### config.mk
export PLATFORM = ihp-sg13g2
export DESIGN_NAME = temporal_window_filter
export DESIGN_NICKNAME = d
export VERILOG_FILES = /design/src/rtl/temporal_window_filter.sv
export SDC_FILE = /design/constraint.sdc
export NUM_CORES = 1
export LEC_CHECK = 0
export ABC_AREA = 1
export CORE_ASPECT_RATIO = 1.75
export CORE_MARGIN = 24
export CORE_UTILIZATION = 40
export DETAILED_ROUTE_END_ITERATION = 8
export DONT_BUFFER_PORTS = 1
export HOLD_SLACK_MARGIN = 0.02
export PLACE_DENSITY_LB_ADDON = 0.25
export SLEW_MARGIN = 10
export SYNTH_ARGS = -nofsm -noshare
export SYNTH_HDL_FRONTEND = slang
export SYNTH_SLANG_ARGS = --single-unit
### constraint.sdc
create_clock -name aclk -period 3.9 [get_ports aclk]
set_input_delay 0.39 -clock aclk [delete_from_list [all_inputs] [get_ports aclk]]
set_output_delay 0.39 -clock aclk [all_outputs]
set_load 0.01 [all_outputs]
### src/rtl/temporal_window_filter.sv
`default_nettype none
// ============================================================================
// Module      : temporal_window_filter
// Description : Race-logic temporal window filter. Once per gamma cycle it
//               timestamps the first rising edge on every spike channel and
//               on the two select lines. A channel's spike is forwarded only
//               if its arrival phase lies inside the window chosen by mode.
//               It also reports how many spikes passed in each gamma cycle.
// Ports       : aclk, grst           - clock, synchronous active-high reset
//               inputs[N]            - spike channels
//               sel_greater          - lower window bound spike
//               sel_lesser           - upper window bound spike
//               mode[2]              - 00 all, 01 greater, 10 lesser, 11 window
//               y[N]                 - filtered spikes (input coding)
//               phase[PW]            - current gamma phase
//               count_out[CW]        - spikes passed in last gamma cycle
//               count_valid          - one-cycle strobe, count_out updated
// Revision    : 1.0 - initial release
// ============================================================================
module temporal_window_filter #(
    parameter  int GAMMA_CYCLE_WIDTH = 16,
    parameter  int NUM_INPUTS        = 16,
    parameter  int PULSE_CODING      = 0,
    parameter  int PULSE_WIDTH       = 8,
    localparam int PW                = $clog2(GAMMA_CYCLE_WIDTH),
    localparam int CW                = $clog2(NUM_INPUTS + 1)
) (
    input  logic                  aclk,
    input  logic                  grst,
    input  logic [NUM_INPUTS-1:0] inputs,
    input  logic                  sel_greater,
    input  logic                  sel_lesser,
    input  logic [1:0]            mode,
    output logic [NUM_INPUTS-1:0] y,
    output logic [PW-1:0]         phase,
    output logic [CW-1:0]         count_out,
    output logic                  count_valid
);

    localparam logic [PW-1:0] GUARD_PHASE = PW'(GAMMA_CYCLE_WIDTH - 1);

    logic [PW-1:0]         phase_q, phase_d;
    logic [NUM_INPUTS-1:0] in_prev_q;
    logic [NUM_INPUTS-1:0] fired_q, fired_d;
    logic                  sg_prev_q, sl_prev_q;
    logic                  sg_seen_q, sg_seen_d;
    logic                  sl_seen_q, sl_seen_d;
    logic [1:0]            mode_q;
    logic [CW-1:0]         pass_count_q, pass_count_d;
    logic [CW-1:0]         count_out_q, count_out_d;
    logic                  count_valid_q, count_valid_d;

    logic                  w_guard;
    logic [NUM_INPUTS-1:0] w_ev;
    logic [NUM_INPUTS-1:0] w_first;
    logic [NUM_INPUTS-1:0] w_pass;
    logic                  w_sg_ev, w_sl_ev;
    logic                  w_greater_ok, w_lesser_ok;
    logic [CW-1:0]         w_pass_cnt;

    // Event detection and window decision
    always_comb begin
        w_guard = (phase_q == GUARD_PHASE);
        w_ev    = inputs & ~in_prev_q;
        w_sg_ev = sel_greater & ~sg_prev_q;
        w_sl_ev = sel_lesser  & ~sl_prev_q;
        w_first = w_ev & ~fired_q;
        // Same-cycle select events count as already seen: a greater tie
        // passes, a lesser tie blocks.
        w_greater_ok = ~mode_q[0] | sg_seen_q | w_sg_ev;
        w_lesser_ok  = ~mode_q[1] | ~(sl_seen_q | w_sl_ev);
        w_pass       = '0;
        if (!w_guard && w_greater_ok && w_lesser_ok) begin
            w_pass = w_first;
        end
        w_pass_cnt = '0;
        for (int i = 0; i < NUM_INPUTS; i++) begin
            w_pass_cnt = w_pass_cnt + CW'(w_pass[i]);
        end
    end

    // Next-state logic
    always_comb begin
        phase_d       = phase_q + PW'(1);
        fired_d       = fired_q | w_ev;
        sg_seen_d     = sg_seen_q | w_sg_ev;
        sl_seen_d     = sl_seen_q | w_sl_ev;
        pass_count_d  = pass_count_q + w_pass_cnt;
        count_out_d   = count_out_q;
        count_valid_d = 1'b0;
        if (w_guard) begin
            phase_d       = '0;
            fired_d       = '0;
            sg_seen_d     = 1'b0;
            sl_seen_d     = 1'b0;
            pass_count_d  = '0;
            count_out_d   = pass_count_q;
            count_valid_d = 1'b1;
        end
    end

    always_ff @(posedge aclk) begin
        if (grst) begin
            phase_q       <= '0;
            in_prev_q     <= '0;
            sg_prev_q     <= 1'b0;
            sl_prev_q     <= 1'b0;
            fired_q       <= '0;
            sg_seen_q     <= 1'b0;
            sl_seen_q     <= 1'b0;
            pass_count_q  <= '0;
            count_out_q   <= '0;
            count_valid_q <= 1'b0;
            mode_q        <= mode;
        end else begin
            phase_q       <= phase_d;
            in_prev_q     <= inputs;
            sg_prev_q     <= sel_greater;
            sl_prev_q     <= sel_lesser;
            fired_q       <= fired_d;
            sg_seen_q     <= sg_seen_d;
            sl_seen_q     <= sl_seen_d;
            pass_count_q  <= pass_count_d;
            count_out_q   <= count_out_d;
            count_valid_q <= count_valid_d;
            // Mode only changes at a gamma boundary so the whole cycle is
            // judged against one window definition.
            if (w_guard) begin
                mode_q <= mode;
            end
        end
    end

    // Output coding
    generate
        if (PULSE_CODING != 0) begin : g_pulse
            localparam int            PCW        = $clog2(PULSE_WIDTH + 1);
            localparam logic [PCW-1:0] PULSE_LOAD = PCW'(PULSE_WIDTH);
            for (genvar i = 0; i < NUM_INPUTS; i++) begin : g_ch
                logic [PCW-1:0] pcnt_q;
                always_ff @(posedge aclk) begin
                    if (grst || w_guard) begin
                        pcnt_q <= '0;
                    end else if (w_pass[i]) begin
                        pcnt_q <= PULSE_LOAD;
                    end else if (pcnt_q != '0) begin
                        pcnt_q <= pcnt_q - PCW'(1);
                    end
                end
                assign y[i] = (pcnt_q != '0);
            end
        end else begin : g_rise
            logic [NUM_INPUTS-1:0] y_q;
            always_ff @(posedge aclk) begin
                if (grst || w_guard) begin
                    y_q <= '0;
                end else begin
                    y_q <= y_q | w_pass;
                end
            end
            assign y = y_q;
        end
    endgenerate

    assign phase       = phase_q;
    assign count_out   = count_out_q;
    assign count_valid = count_valid_q;

endmodule
`default_nettype wire

# Yosys cells after proc, flatten, opt, wreduce, memory -nomap -nowiden
# Cells that the tools add are included.
[word_totals]
register_bits = 69
out_inout_bits = 26
word_cells = 58
[classes]
addsub = 17
eq_ne = 1
mux = 4
n_bitwise = 18
n_reduce_logical = 6
[op_table]
columns = ["op", "n"]
rows = [
  ["adder 5 x 1 -> 5 bit", 11],
  ["AND 16 bit", 2],
  ["NOT 16 bit", 2],
  ["bitwise OR 16 bit", 2],
  ["two-way mux 16 bit", 1],
  ["adder 4 x 1 -> 5 bit", 1],
  ["adder 5 bit", 1],
  ["NOT 1 bit", 5],
  ["bitwise OR 1 bit", 5],
  ["adder 3 x 1 -> 4 bit", 1],
  ["adder 4 x 1 -> 4 bit (second input constant)", 1],
  ["equality test 4 bit (second input constant)", 1],
  ["two-way mux 2 bit", 2],
  ["adder 2 x 1 -> 3 bit", 1],
  ["adder 1 x 1 -> 2 bit", 1],
  ["AND 1 bit", 2],
  ["logical AND 1 bit", 2],
  ["nonzero test 2 bit", 1],
  ["OR reduction 2 bit", 1],
  ["zero test 1 bit", 1],
  ["logical OR 1 bit", 1],
  ["two-way mux 1 bit", 1],
]

# Logic depth before layout (Yosys ltp)
# Gate-level depths: netlist of run 1.
[logic_depth]
depth_word = 23
mapped_depth = 27

# Least setup slack after synthesis of run 1
# Ideal clock, no wire load.
[synth_timing]
path_kind = "input-to-reg"
from = "in sel_lesser"
to = "reg pass_count_q[4]"
t_arrival_ns = 2.210
setup_slack_ns = 1.572
cell_stages = 21
path_buffers = 0
path_cell_list = "nand2_2 nand2b_2 nand2_1 nor2b_2 nand2_1 nand2_2 nand3_1 and2_1 xnor2_1 xnor2_1 xnor2_1 xnor2_1 xnor2_1 xnor2_1 o21ai_1 nand2_2 nand2_2 nand2_2 nand2_2 nand2b_1 nor2b_2"
[synth_via]
elab_chain_cells = 22
[synth_rtl]
columns = ["element", "line_no", "rtl"]
rows = [
  ["from (decl)", "32", "input logic sel_lesser,"],
  ["AND 1 bit *", "66", "w_sl_ev = sel_lesser & ~sl_prev_q;"],
  ["bitwise OR 1 bit *", "71", "w_lesser_ok = ~mode_q[1] | ~(sl_seen_q | w_sl_ev);"],
  ["NOT 1 bit *", "71", ""],
  ["bitwise OR 1 bit *", "71", ""],
  ["logical AND 1 bit *", "73", "if (!w_guard && w_greater_ok && w_lesser_ok) begin"],
  ["two-way mux 16 bit *", "73", ""],
  ["adder 1 x 1 -> 2 bit", "78", "w_pass_cnt = w_pass_cnt + CW'(w_pass[i]);"],
  ["adder 2 x 1 -> 3 bit", "78", ""],
  ["adder 3 x 1 -> 4 bit", "78", ""],
  ["adder 4 x 1 -> 5 bit", "78", ""],
  ["adder 5 x 1 -> 5 bit (10 in a row)", "78", ""],
  ["adder 5 x 1 -> 5 bit *", "78", ""],
  ["adder 5 bit *", "88", "pass_count_d = pass_count_q + w_pass_cnt;"],
  ["to (signal assigned)", "123", "pass_count_q <= pass_count_d;"],
  ["to (decl)", "49", "logic [CW-1:0] pass_count_q, pass_count_d;"],
]
# Every way passes the cells marked *; elsewhere a longest branch is shown, timed or not.
# A chain may end at the register's enable or synchronous reset.

# Worst setup path in the final report of run 1
[layout_timing]
from = "reg phase_q[0], in the netlist phase[0]"
to = "reg pass_count_q[4]"
[layout_via]
elab_chain_cells = 21
[layout_rtl]
columns = ["element", "line_no", "rtl"]
rows = [
  ["from (decl)", "42", "logic [PW-1:0] phase_q, phase_d;"],
  ["from (signal assigned)", "116", "phase_q <= phase_d;"],
  ["equality test 4 bit *", "63", "w_guard = (phase_q == GUARD_PHASE);"],
  ["zero test 1 bit", "73", ""],
  ["logical AND 1 bit (2 in a row)", "73", ""],
  ["two-way mux 16 bit", "73", ""],
  ["adder 1 x 1 -> 2 bit", "78", ""],
  ["adder 2 x 1 -> 3 bit", "78", ""],
  ["adder 3 x 1 -> 4 bit", "78", ""],
  ["adder 4 x 1 -> 5 bit", "78", ""],
  ["adder 5 x 1 -> 5 bit (11 in a row)", "78", ""],
  ["adder 5 bit", "88", ""],
]
# Marked as above.

==> results of run 1 <==
cell usage in the layout, fill, tap and decap left out:
cell	n
mux2_1	2
nor3_1	12
xor2_1	4
nand2_1	26
buf_1	6
dfrbpq_1	69
nor2_1	27
xnor2_1	10
nor2b_2	3
a21oi_1	40
buf_16	16
o21ai_1	12
inv_1	76
buf_8	1
nor2b_1	22
or2_2	1
a21oi_2	1
nand2_2	11
nand3_1	37
nand2b_1	16
nand2b_2	1
and2_1	3
tiehi	69
inv_2	2
nand3b_1	1
critical path: stages, from the launching register on:
cell	delay, ps
dfrbpq_1	250
nand2_2	80
nor2b_2	90
nand2_2	90
nand3_1	120
buf_1	190
nor3_1	100
inv_1	70
nand3_1	160
a21oi_2	120
xnor2_1	120
xnor2_1	140
xnor2_1	150
xnor2_1	140
xnor2_1	130
o21ai_1	170
nand2_2	80
nand2_2	50
nand2_2	60
nand2_2	40
nand2b_1	60
nor2b_2	80
state kept, by name, indices dropped and copies added, names as in the netlist, 2 cells and up:
signal        count
count_out         5
fired_q          16
in_prev_q        16
mode_q            2
pass_count_q      5
phase             4
y                16
routing by layer:
| layer | vias to the layer above | share of wire, % | global-route usage [%] |
|---|---|---|---|
| Metal3 | 31 | 40 | 7.00 |
| Metal1 | 1343 | - | - |
| Metal2 | 967 | 57 | 12.4 |
| Metal4 | 0 | 2.3 | 0.247 |
| Metal5 | - | 0 | 0 |
report_power, final:
part           internal [mW]  switching [mW]  total (mW)
clock                  0.621           0.244       0.866
sequential              1.03          0.0235        1.05
combinational          0.108           0.158       0.266
kinds of logic after synthesis:
| kind of cell | synth area share (%) |
|---|---|
| simple gates | 23.5 |
| buf+inv | 7.18 |
| flops | 56.9 |
| compound gates | 8.19 |
| xor+xnor | 3.42 |
| mux | 0.611 |
| other cells | 0.122 |
worst paths after layout:
check,cells after the start,slack (ps),to,start
max reg2reg,21,1300,pass_count_q[4],phase[0]
min,1,150,in_prev_q[11],grst
min reg2reg,2,290,fired_q[11],fired_q[11]
max,21,1300,pass_count_q[4],phase[0]
cell type report:
class,count,area [um2],area share [%]
clock buffer,17,749,10.4
timing repair buffer,6,43.5,0.603
tie,69,501,6.93
inverter,67,368,5.10
sequential,69,3380,46.8
clock inverter,11,59.9,0.829
multi-input combinational,229,2120,29.4
per-stage QoR:
step / power, mW / std cells / hold slack, ps / cell area [um2] / worst slack (ps)
floorplan: 1.28 / 441 / 271 / 6430 / 1570
global placement: 1.31 / 440 / 279 / 6420 / 1240
detailed placement: 1.32 / 440 / 283 / 6420 / 1180
CTS: 2.20 / 468 / 136 / 7220 / 1260
global route: 2.27 / 468 / 120 / 7220 / 990
finish: 2.18 / 468 / 148 / 7220 / 1300
==> results.py, run 1 <==
metrics = {
    "clocking": {
        "ctsRootBufferMaster": "buf_8",
        "postCtsSetupBuffers": 0,
        "cts_sinks": 69,
        "cts_buffers": 17,
        "htree_num_levels": 4,
        "hold_buffers": 0,
        "cts.clk_slew.worst_paths_ps": 30,
        "insertion_delay_ps": 300,
        "cts_resized": 0,
        "clock_tree.buffer_depth": 2,
        "cts_tree": "built",
    },
    "pwr": {
        "powerDensity_mw_per_mm2": 302,
        "ir_worst_vdd_mv": 2.05,
        "p_leak_nw": 474,
    },
    "global_route": {
        "grt_start_max_net_pins": 23,
        "grt_pass1_vias": 2430,
        "antenna_found_initial": 0,
        "grt_pass1_wl_um": 15100,
        "grt-ovfl-total": 0,
        "grt.total_usage_pct": 4.77,
    },
    "routing": {
        "first_pass_iters": 4,
        "via_count": 2341,
        "drc_errors": 0,
        "wl_per_cell_um": 20.1,
        "drt-initial-drc-count": 77,
        "routed_via_density": 5.00,
        "wl_metal2_um": 5370,
        "wl_metal4_um": 220,
        "antenna_left": 0,
        "drt-total-wl_um": 9390,
        "routed-wl-metal3_um": 3800,
    },
    "floorplan": {
        "start_util_pct": 41.8,
        "io-pin-count": 48,
        "dieArea_mm2": 0.0293,
        "rows": 41,
        "dieHeight_um": 209,
        "die_w_um": 140,
        "taps": 0,
        "core_area_mm2": 0.0142,
    },
    "sta": {
        "drv_slew": 0,
        "rsz0062_at_grt": "false",
        "max_slew_margin_pct": 84.2,
        "drv_fanout": 1,
        "hold_viol": 0,
        "period_needed_ps": 2600,
        "clock_skew_ps": 9.71,
        "fmax_mhz": 384,
        "setup_viol": 0,
        "fin_crit_sh_pct": 66.7,
        "worstMarginPinSlew_ps": 397,
        "setup_tns_ps": 0,
    },
    "logic_synthesis": {
        "ys_ff_latch": 69,
        "syn_area_mm2": 0.00594,
        "synth_area_leaders": "dfrbpq_1 (57%), a21oi_1 (6.1%), inv_1 (6.0%)",
        "synth_warnings": 1,
        "seq_area_frac_synth_pct": 56.9,
        "syn_avg_cell_area_um2": 15.9,
        "yosysTopAreaCellShare_pct": 56.9,
        "synth_cell_types": 24,
        "synth.most_common_cell": "dfrbpq_1",
        "synth_common_cells": "dfrbpq_1 (69), inv_1 (65), a21oi_1 (40), nand3_1 (37), nor2_1 (27)",
        "ys.flop_type": "dfrbpq_1",
        "synth_area_leader_cell": "dfrbpq_1",
        "synth_cells": 373,
    },
    "layout": {
        "diodes": 0,
        "fin_util_pct": 50.8,
        "n_fill_cell": 825,
        "nets": 481,
        "drive_above_1_share_pct": 7.69,
        "area_growth_pct": 21.7,
    },
    "placement": {
        "portBuffers": 0,
        "place.gp.congestion": 0.504,
        "hpwl_um": 7530,
    },
    "critical_path": {
        "start_kind": "register",
        "worstPathArrival_ps": 2790,
        "crit_type": "reg -> reg",
        "endpoint_kind": "register",
        "crit_fanout": 8,
        "required_ps": 4080,
    },
    "run": {
        "maxCapViolCount": 0,
    },
    "outcome": {
        "violations": "max-fanout violations",
        "status": "complete, but fails checks",
    },
    "worst_hold_path": {
        "min-delay-path-class": "in -> reg",
    },
}
(Power assumes the default switching activity.)
==> run 2: changes to the inputs <==
==> constraint.sdc (replaced) <==
create_clock -name aclk -period 2.7 [get_ports aclk]
set_input_delay 0.27 -clock aclk [delete_from_list [all_inputs] [get_ports aclk]]
set_output_delay 0.27 -clock aclk [all_outputs]
set_load 0.01 [all_outputs]
==> run 2 against run 1 <==
Effect of this change: the run still ends with max-fanout violations unresolved; largest cell class unchanged; die area unchanged; global-route usage about the same; power increased by 46%.
==> results.py, run 2 (synthesis gave the netlist of run 1 again) <==
metrics = {
    "routing": {
        "first_pass_iters": 4,
        "antenna_left": 0,
        "drt-initial-drc-count": 85,
        "wl_per_cell_um": 20.1,
        "drt-total-wl_um": 9680,
        "routed_via_density": 4.93,
        "drc_errors": 0,
        "via_count": 2376,
    },
    "placement": {
        "place.gp.congestion": 0.498,
        "post-place-cells": 442,
        "hpwl_um": 7490,
        "portBuffers": 0,
    },
    "sta": {
        "clock_skew_ps": 6.86,
        "fmax_mhz": 404,
        "fin_crit_sh_pct": 91.7,
        "setup_tns_ps": 0,
        "hold_viol": 0,
        "setup_viol": 0,
        "drv_fanout": 1,
        "hold_ws_ps": 28.7,
        "drv_slew": 0,
        "period_needed_ps": 2470,
        "max_slew_margin_pct": 83.3,
        "worstMarginPinSlew_ps": 420,
    },
    "floorplan": {
        "taps": 0,
        "dieArea_mm2": 0.0293,
        "io-pin-count": 48,
        "core_area_mm2": 0.0142,
        "start_util_pct": 41.8,
        "rows": 41,
        "die_w_um": 140,
        "dieHeight_um": 209,
    },
    "layout": {
        "drive_above_1_share_pct": 10.6,
        "final_common_cell": "inv_1",
        "mostFrequentLayoutCells": "inv_1 (75), tiehi (69), dfrbpq_1 (66)",
        "diodes": 0,
        "instances_no_fill": 482,
        "nets": 495,
        "area_growth_pct": 24.8,
    },
    "critical_path": {
        "reg2reg_depth": 26,
        "slowest_delay_ps": 220,
        "crit_path_top_delay_cell": "dfrbpq_2",
        "path_depth": 26,
        "endpoint_kind": "register",
        "start_kind": "register",
        "worstSetupStartpoint": "phase[0]",
        "worstPathArrival_ps": 2650,
        "crit_fanout": 5,
        "required_ps": 2880,
        "path_buf_inv": 3,
        "crit_top_cell": "nand3_1",
        "timing.rr.start": "phase[0]",
        "crit_type": "reg -> reg",
        "crit_family": "simple AND/OR/NAND/NOR gates",
    },
    "outcome": {
        "status": "complete, but fails checks",
        "violations": "max-fanout violations",
    },
    "pwr": {
        "powerDensity_mw_per_mm2": 430,
        "power_frac_seq_pct": 47.6,
        "combPwrFrac_pct": 12.9,
        "p_int_mw": 2.56,
        "power_switching_mw": 0.631,
        "p_clk_share_pct": 39.5,
        "p_leak_nw": 462,
        "ir_worst_vdd_mv": 3.19,
        "power_switching_share_pct": 19.8,
    },
    "global_route": {
        "grt.total_usage_pct": 4.79,
        "busiest_layer": "Metal2",
        "use_metal2_pct": 12.9,
        "antenna_found_initial": 0,
        "grt_start_max_net_pins": 23,
        "grt-ovfl-total": 0,
        "metal3_usage_pct": 6.85,
        "grt_pass1_vias": 2423,
        "grt_pass1_wl_um": 15100,
        "metal4_usage_pct": 0,
    },
    "clocking": {
        "cts.clk_slew.worst_paths_ps": 30,
        "htree_num_levels": 4,
        "ctsRootBufferMaster": "buf_8",
        "cts_tree": "built",
        "clock_tree.buffer_depth": 2,
        "cts_sinks": 69,
        "cts_buffers": 17,
        "insertion_delay_ps": 300,
    },
    "run": {
        "maxCapViolCount": 0,
    },
    "worst_hold_path": {
        "min-delay-path-class": "in -> reg",
        "hold_depth": 1,
        "worstHoldStart": "grst",
    },
}
==> run 2: cell count changes in the layout (fill, tap and decap cells not counted), moves of 2 or more <==
cell / change
buf_1: +9
nand2_1: -5
nand2_2: +5
dfrbpq_1: -3
dfrbpq_2: +3
buf_8: +2
==> run 2: worst paths after layout <==
path | to | slack [ps]
setup reg to reg | pass_count_q[4] | 230
hold / removal | in_prev_q[4] | 30
hold reg to reg | fired_q[1] | 290
setup / recovery | pass_count_q[4] | 230
==> run 2: area by class of cell <==
cell class	instances	area [um2]
inverter	67	370
timing repair buffer	20	196
sequential	69	3390
clock buffer	17	749
clock inverter	11	59.9
multi-input combinational	229	2150
tie	69	501
fill	823	6800
==> run 2: routing by layer <==
layer	vias up	wire length (um)
Metal1	1370	-
Metal2	991	5660
Metal3	15	3910
Metal4	0	118
Metal5	-	0
==> run 2: power by group through the flow <==
stage	clock network, mW	registers [mW]	logic [mW]
2_1_floorplan	0	1.52	0.328
3_3_place_gp	0	1.53	0.370
3_5_place_dp	0	1.53	0.379
4_1_cts	1.28	1.52	0.380
5_1_grt	1.33	1.53	0.463
6_report	1.26	1.52	0.410
==> run 2: per-stage QoR <==
step	instance area, um2	worst slack, ps	util, %	power, mW
6_report	7410	225	52.2	3.19
5_1_grt	7410	-13.9	52.2	3.32
4_1_cts	7240	120	51.0	3.18
3_5_place_dp	6430	145	45.3	1.91
3_3_place_gp	6430	203	45.3	1.90
2_1_floorplan	6430	492	-	1.85
==> run 2: repair_timing <==
action / in CTS / in global routing
hold buffers: 0 / 1
resized for setup: 0 / 13
endpoints found under the hold margin: 0 / 8
setup buffers: 0 / 11
endpoints found under the setup margin: 0 / 2
==> run 3: changes to the inputs <==
--- a/config.mk
+++ b/config.mk
@@ -9,6 +9,7 @@
 export CORE_ASPECT_RATIO = 1.75
 export CORE_MARGIN = 24
 export CORE_UTILIZATION = 40
+export CTS_BUF_LIST = sg13g2_buf_4
 export DETAILED_ROUTE_END_ITERATION = 8
 export DONT_BUFFER_PORTS = 1
 export HOLD_SLACK_MARGIN = 0.02
==> run 3 against run 2 <==
Effect of this change: the run still ends with max-fanout violations unresolved; critical path depth decreased by 1; maximum frequency rose by 0.12%; power decreased by 25%; clock-buffer cell count unchanged; cell count is the same; final area down 6.8%; core utilization decreased by 3.5 points; via count decreased by 1.9%; sequential share of layout area rose by 3.3 points; worst hold slack improved by 44 ps; flip-flop and latch count unchanged; critical endpoint unchanged; largest cell class unchanged; largest power group unchanged.
==> results.py, run 3 (synthesis gave the netlist of run 1 again) <==
metrics = {
    "outcome": {
        "status": "complete, but fails checks",
        "violations": "max-fanout violations",
    },
    "floorplan": {
        "die_w_um": 140,
        "taps": 0,
        "io-pin-count": 48,
        "dieHeight_um": 209,
        "rows": 41,
        "dieArea_mm2": 0.0293,
        "core_area_mm2": 0.0142,
        "start_util_pct": 41.8,
    },
    "sta": {
        "setup_tns_ps": 0,
        "drv_fanout": 2,
        "clock_skew_ps": 4.31,
        "fmax_mhz": 405,
        "period_needed_ps": 2470,
        "worstMarginPinSlew_ps": 455,
        "hold_viol": 0,
        "setup_viol": 0,
        "max_slew_margin_pct": 81.8,
        "fin_crit_sh_pct": 91.5,
        "drv_slew": 0,
    },
    "global_route": {
        "metal3_usage_pct": 7.01,
        "grt_pass1_wl_um": 15000,
        "busiest_layer": "Metal2",
        "use_metal2_pct": 12.5,
        "grt_start_max_net_pins": 23,
        "grt.total_usage_pct": 4.74,
        "grt-ovfl-total": 0,
        "antenna_found_initial": 0,
        "metal4_usage_pct": 0,
        "grt_pass1_vias": 2417,
    },
    "critical_path": {
        "reg2reg_depth": 25,
        "slowest_delay_ps": 210,
        "crit_family": "simple AND/OR/NAND/NOR gates",
        "path_buf_inv": 2,
        "crit_fanout": 5,
        "required_ps": 2860,
        "worstPathArrival_ps": 2630,
        "start_kind": "register",
        "endpoint_kind": "register",
        "crit_path_top_delay_cell": "dfrbpq_2",
        "path_depth": 25,
        "crit_type": "reg -> reg",
    },
    "layout": {
        "nets": 495,
        "final_cell_area_mm2": 0.00691,
        "multi_input_area_mm2": 0.00214,
        "fin_util_pct": 48.6,
        "drive_above_1_share_pct": 10.2,
        "area_growth_pct": 16.4,
        "n_fill_cell": 867,
        "final_common_cell": "inv_1",
        "diodes": 0,
        "mostFrequentLayoutCells": "inv_1 (75), tiehi (69), dfrbpq_1 (66)",
        "regArea_mm2": 0.00339,
    },
    "routing": {
        "drt-total-wl_um": 9480,
        "routed_via_density": 4.84,
        "wl_per_cell_um": 19.7,
        "drt-initial-drc-count": 91,
        "via_count": 2332,
        "first_pass_iters": 4,
        "drc_errors": 0,
        "antenna_left": 0,
    },
    "clocking": {
        "ctsRootBufferMaster": "buf_4",
        "cts_sinks": 69,
        "insertion_delay_ps": 280,
        "clock_tree.buffer_depth": 2,
        "cts.clk_slew.worst_paths_ps": 40,
        "htree_num_levels": 4,
        "cts_tree": "built",
        "cts_buffers": 17,
    },
    "placement": {
        "dpl_cell_area_mm2": 0.00643,
        "hpwl_um": 7490,
        "portBuffers": 0,
        "place.gp.congestion": 0.498,
    },
    "pwr": {
        "ir_worst_vdd_mv": 4.84,
        "powerDensity_mw_per_mm2": 348,
        "power_mw": 2.40,
        "p_leak_nw": 475,
    },
    "worst_hold_path": {
        "min-delay-path-class": "in -> reg",
        "hold_depth": 1,
    },
    "run": {
        "maxCapViolCount": 0,
    },
}
[run 3: final timing paths]
kind	from	to	slack (ps)
worst min-delay path	inputs[4]	in_prev_q[4]	70
worst max register to register	phase[2]	pass_count_q[4]	230
worst min register to register	fired_q[13]	fired_q[13]	290
worst max-delay path	phase[2]	pass_count_q[4]	230
[run 3: area by class of cell]
type	count	share of cell area (%)
Sequential cell	69	49.0
Multi-Input combinational cell	229	31.0
Tie cell	69	7.25
Inverter	67	5.36
Clock buffer	17	3.57
Timing Repair Buffer	20	2.94
Clock inverter	11	0.866
[run 3: per-layer routing]
metal / wire length, um / vias to the layer above
Metal1: - / 1370
Metal2: 5490 / 939
Metal3: 3820 / 23
Metal4: 166 / 0
Metal5: 0 / -
[run 3: through the flow]
step | hold WS (ps) | cells | setup slack, ps
floorplan | 271 | 441 | 492
global placement | 278 | 442 | 203
detailed placement | 282 | 442 | 145
CTS | 29.9 | 470 | 121
global route | 20.0 | 482 | -24.2
finish | 72.7 | 482 | 228
[run 3: repair_timing]
item	CTS	global route
endpoints found under the setup margin	0	2
gates resized for setup	0	12
hold buffers	0	2
hold endpoints to repair	0	20
setup buffers	0	10
[run 3: where the power goes]
part           internal [mW]  switching (mW)  total (mW)
registers               1.48          0.0347        1.51
clock network          0.241           0.239       0.481
logic                  0.177           0.233       0.410
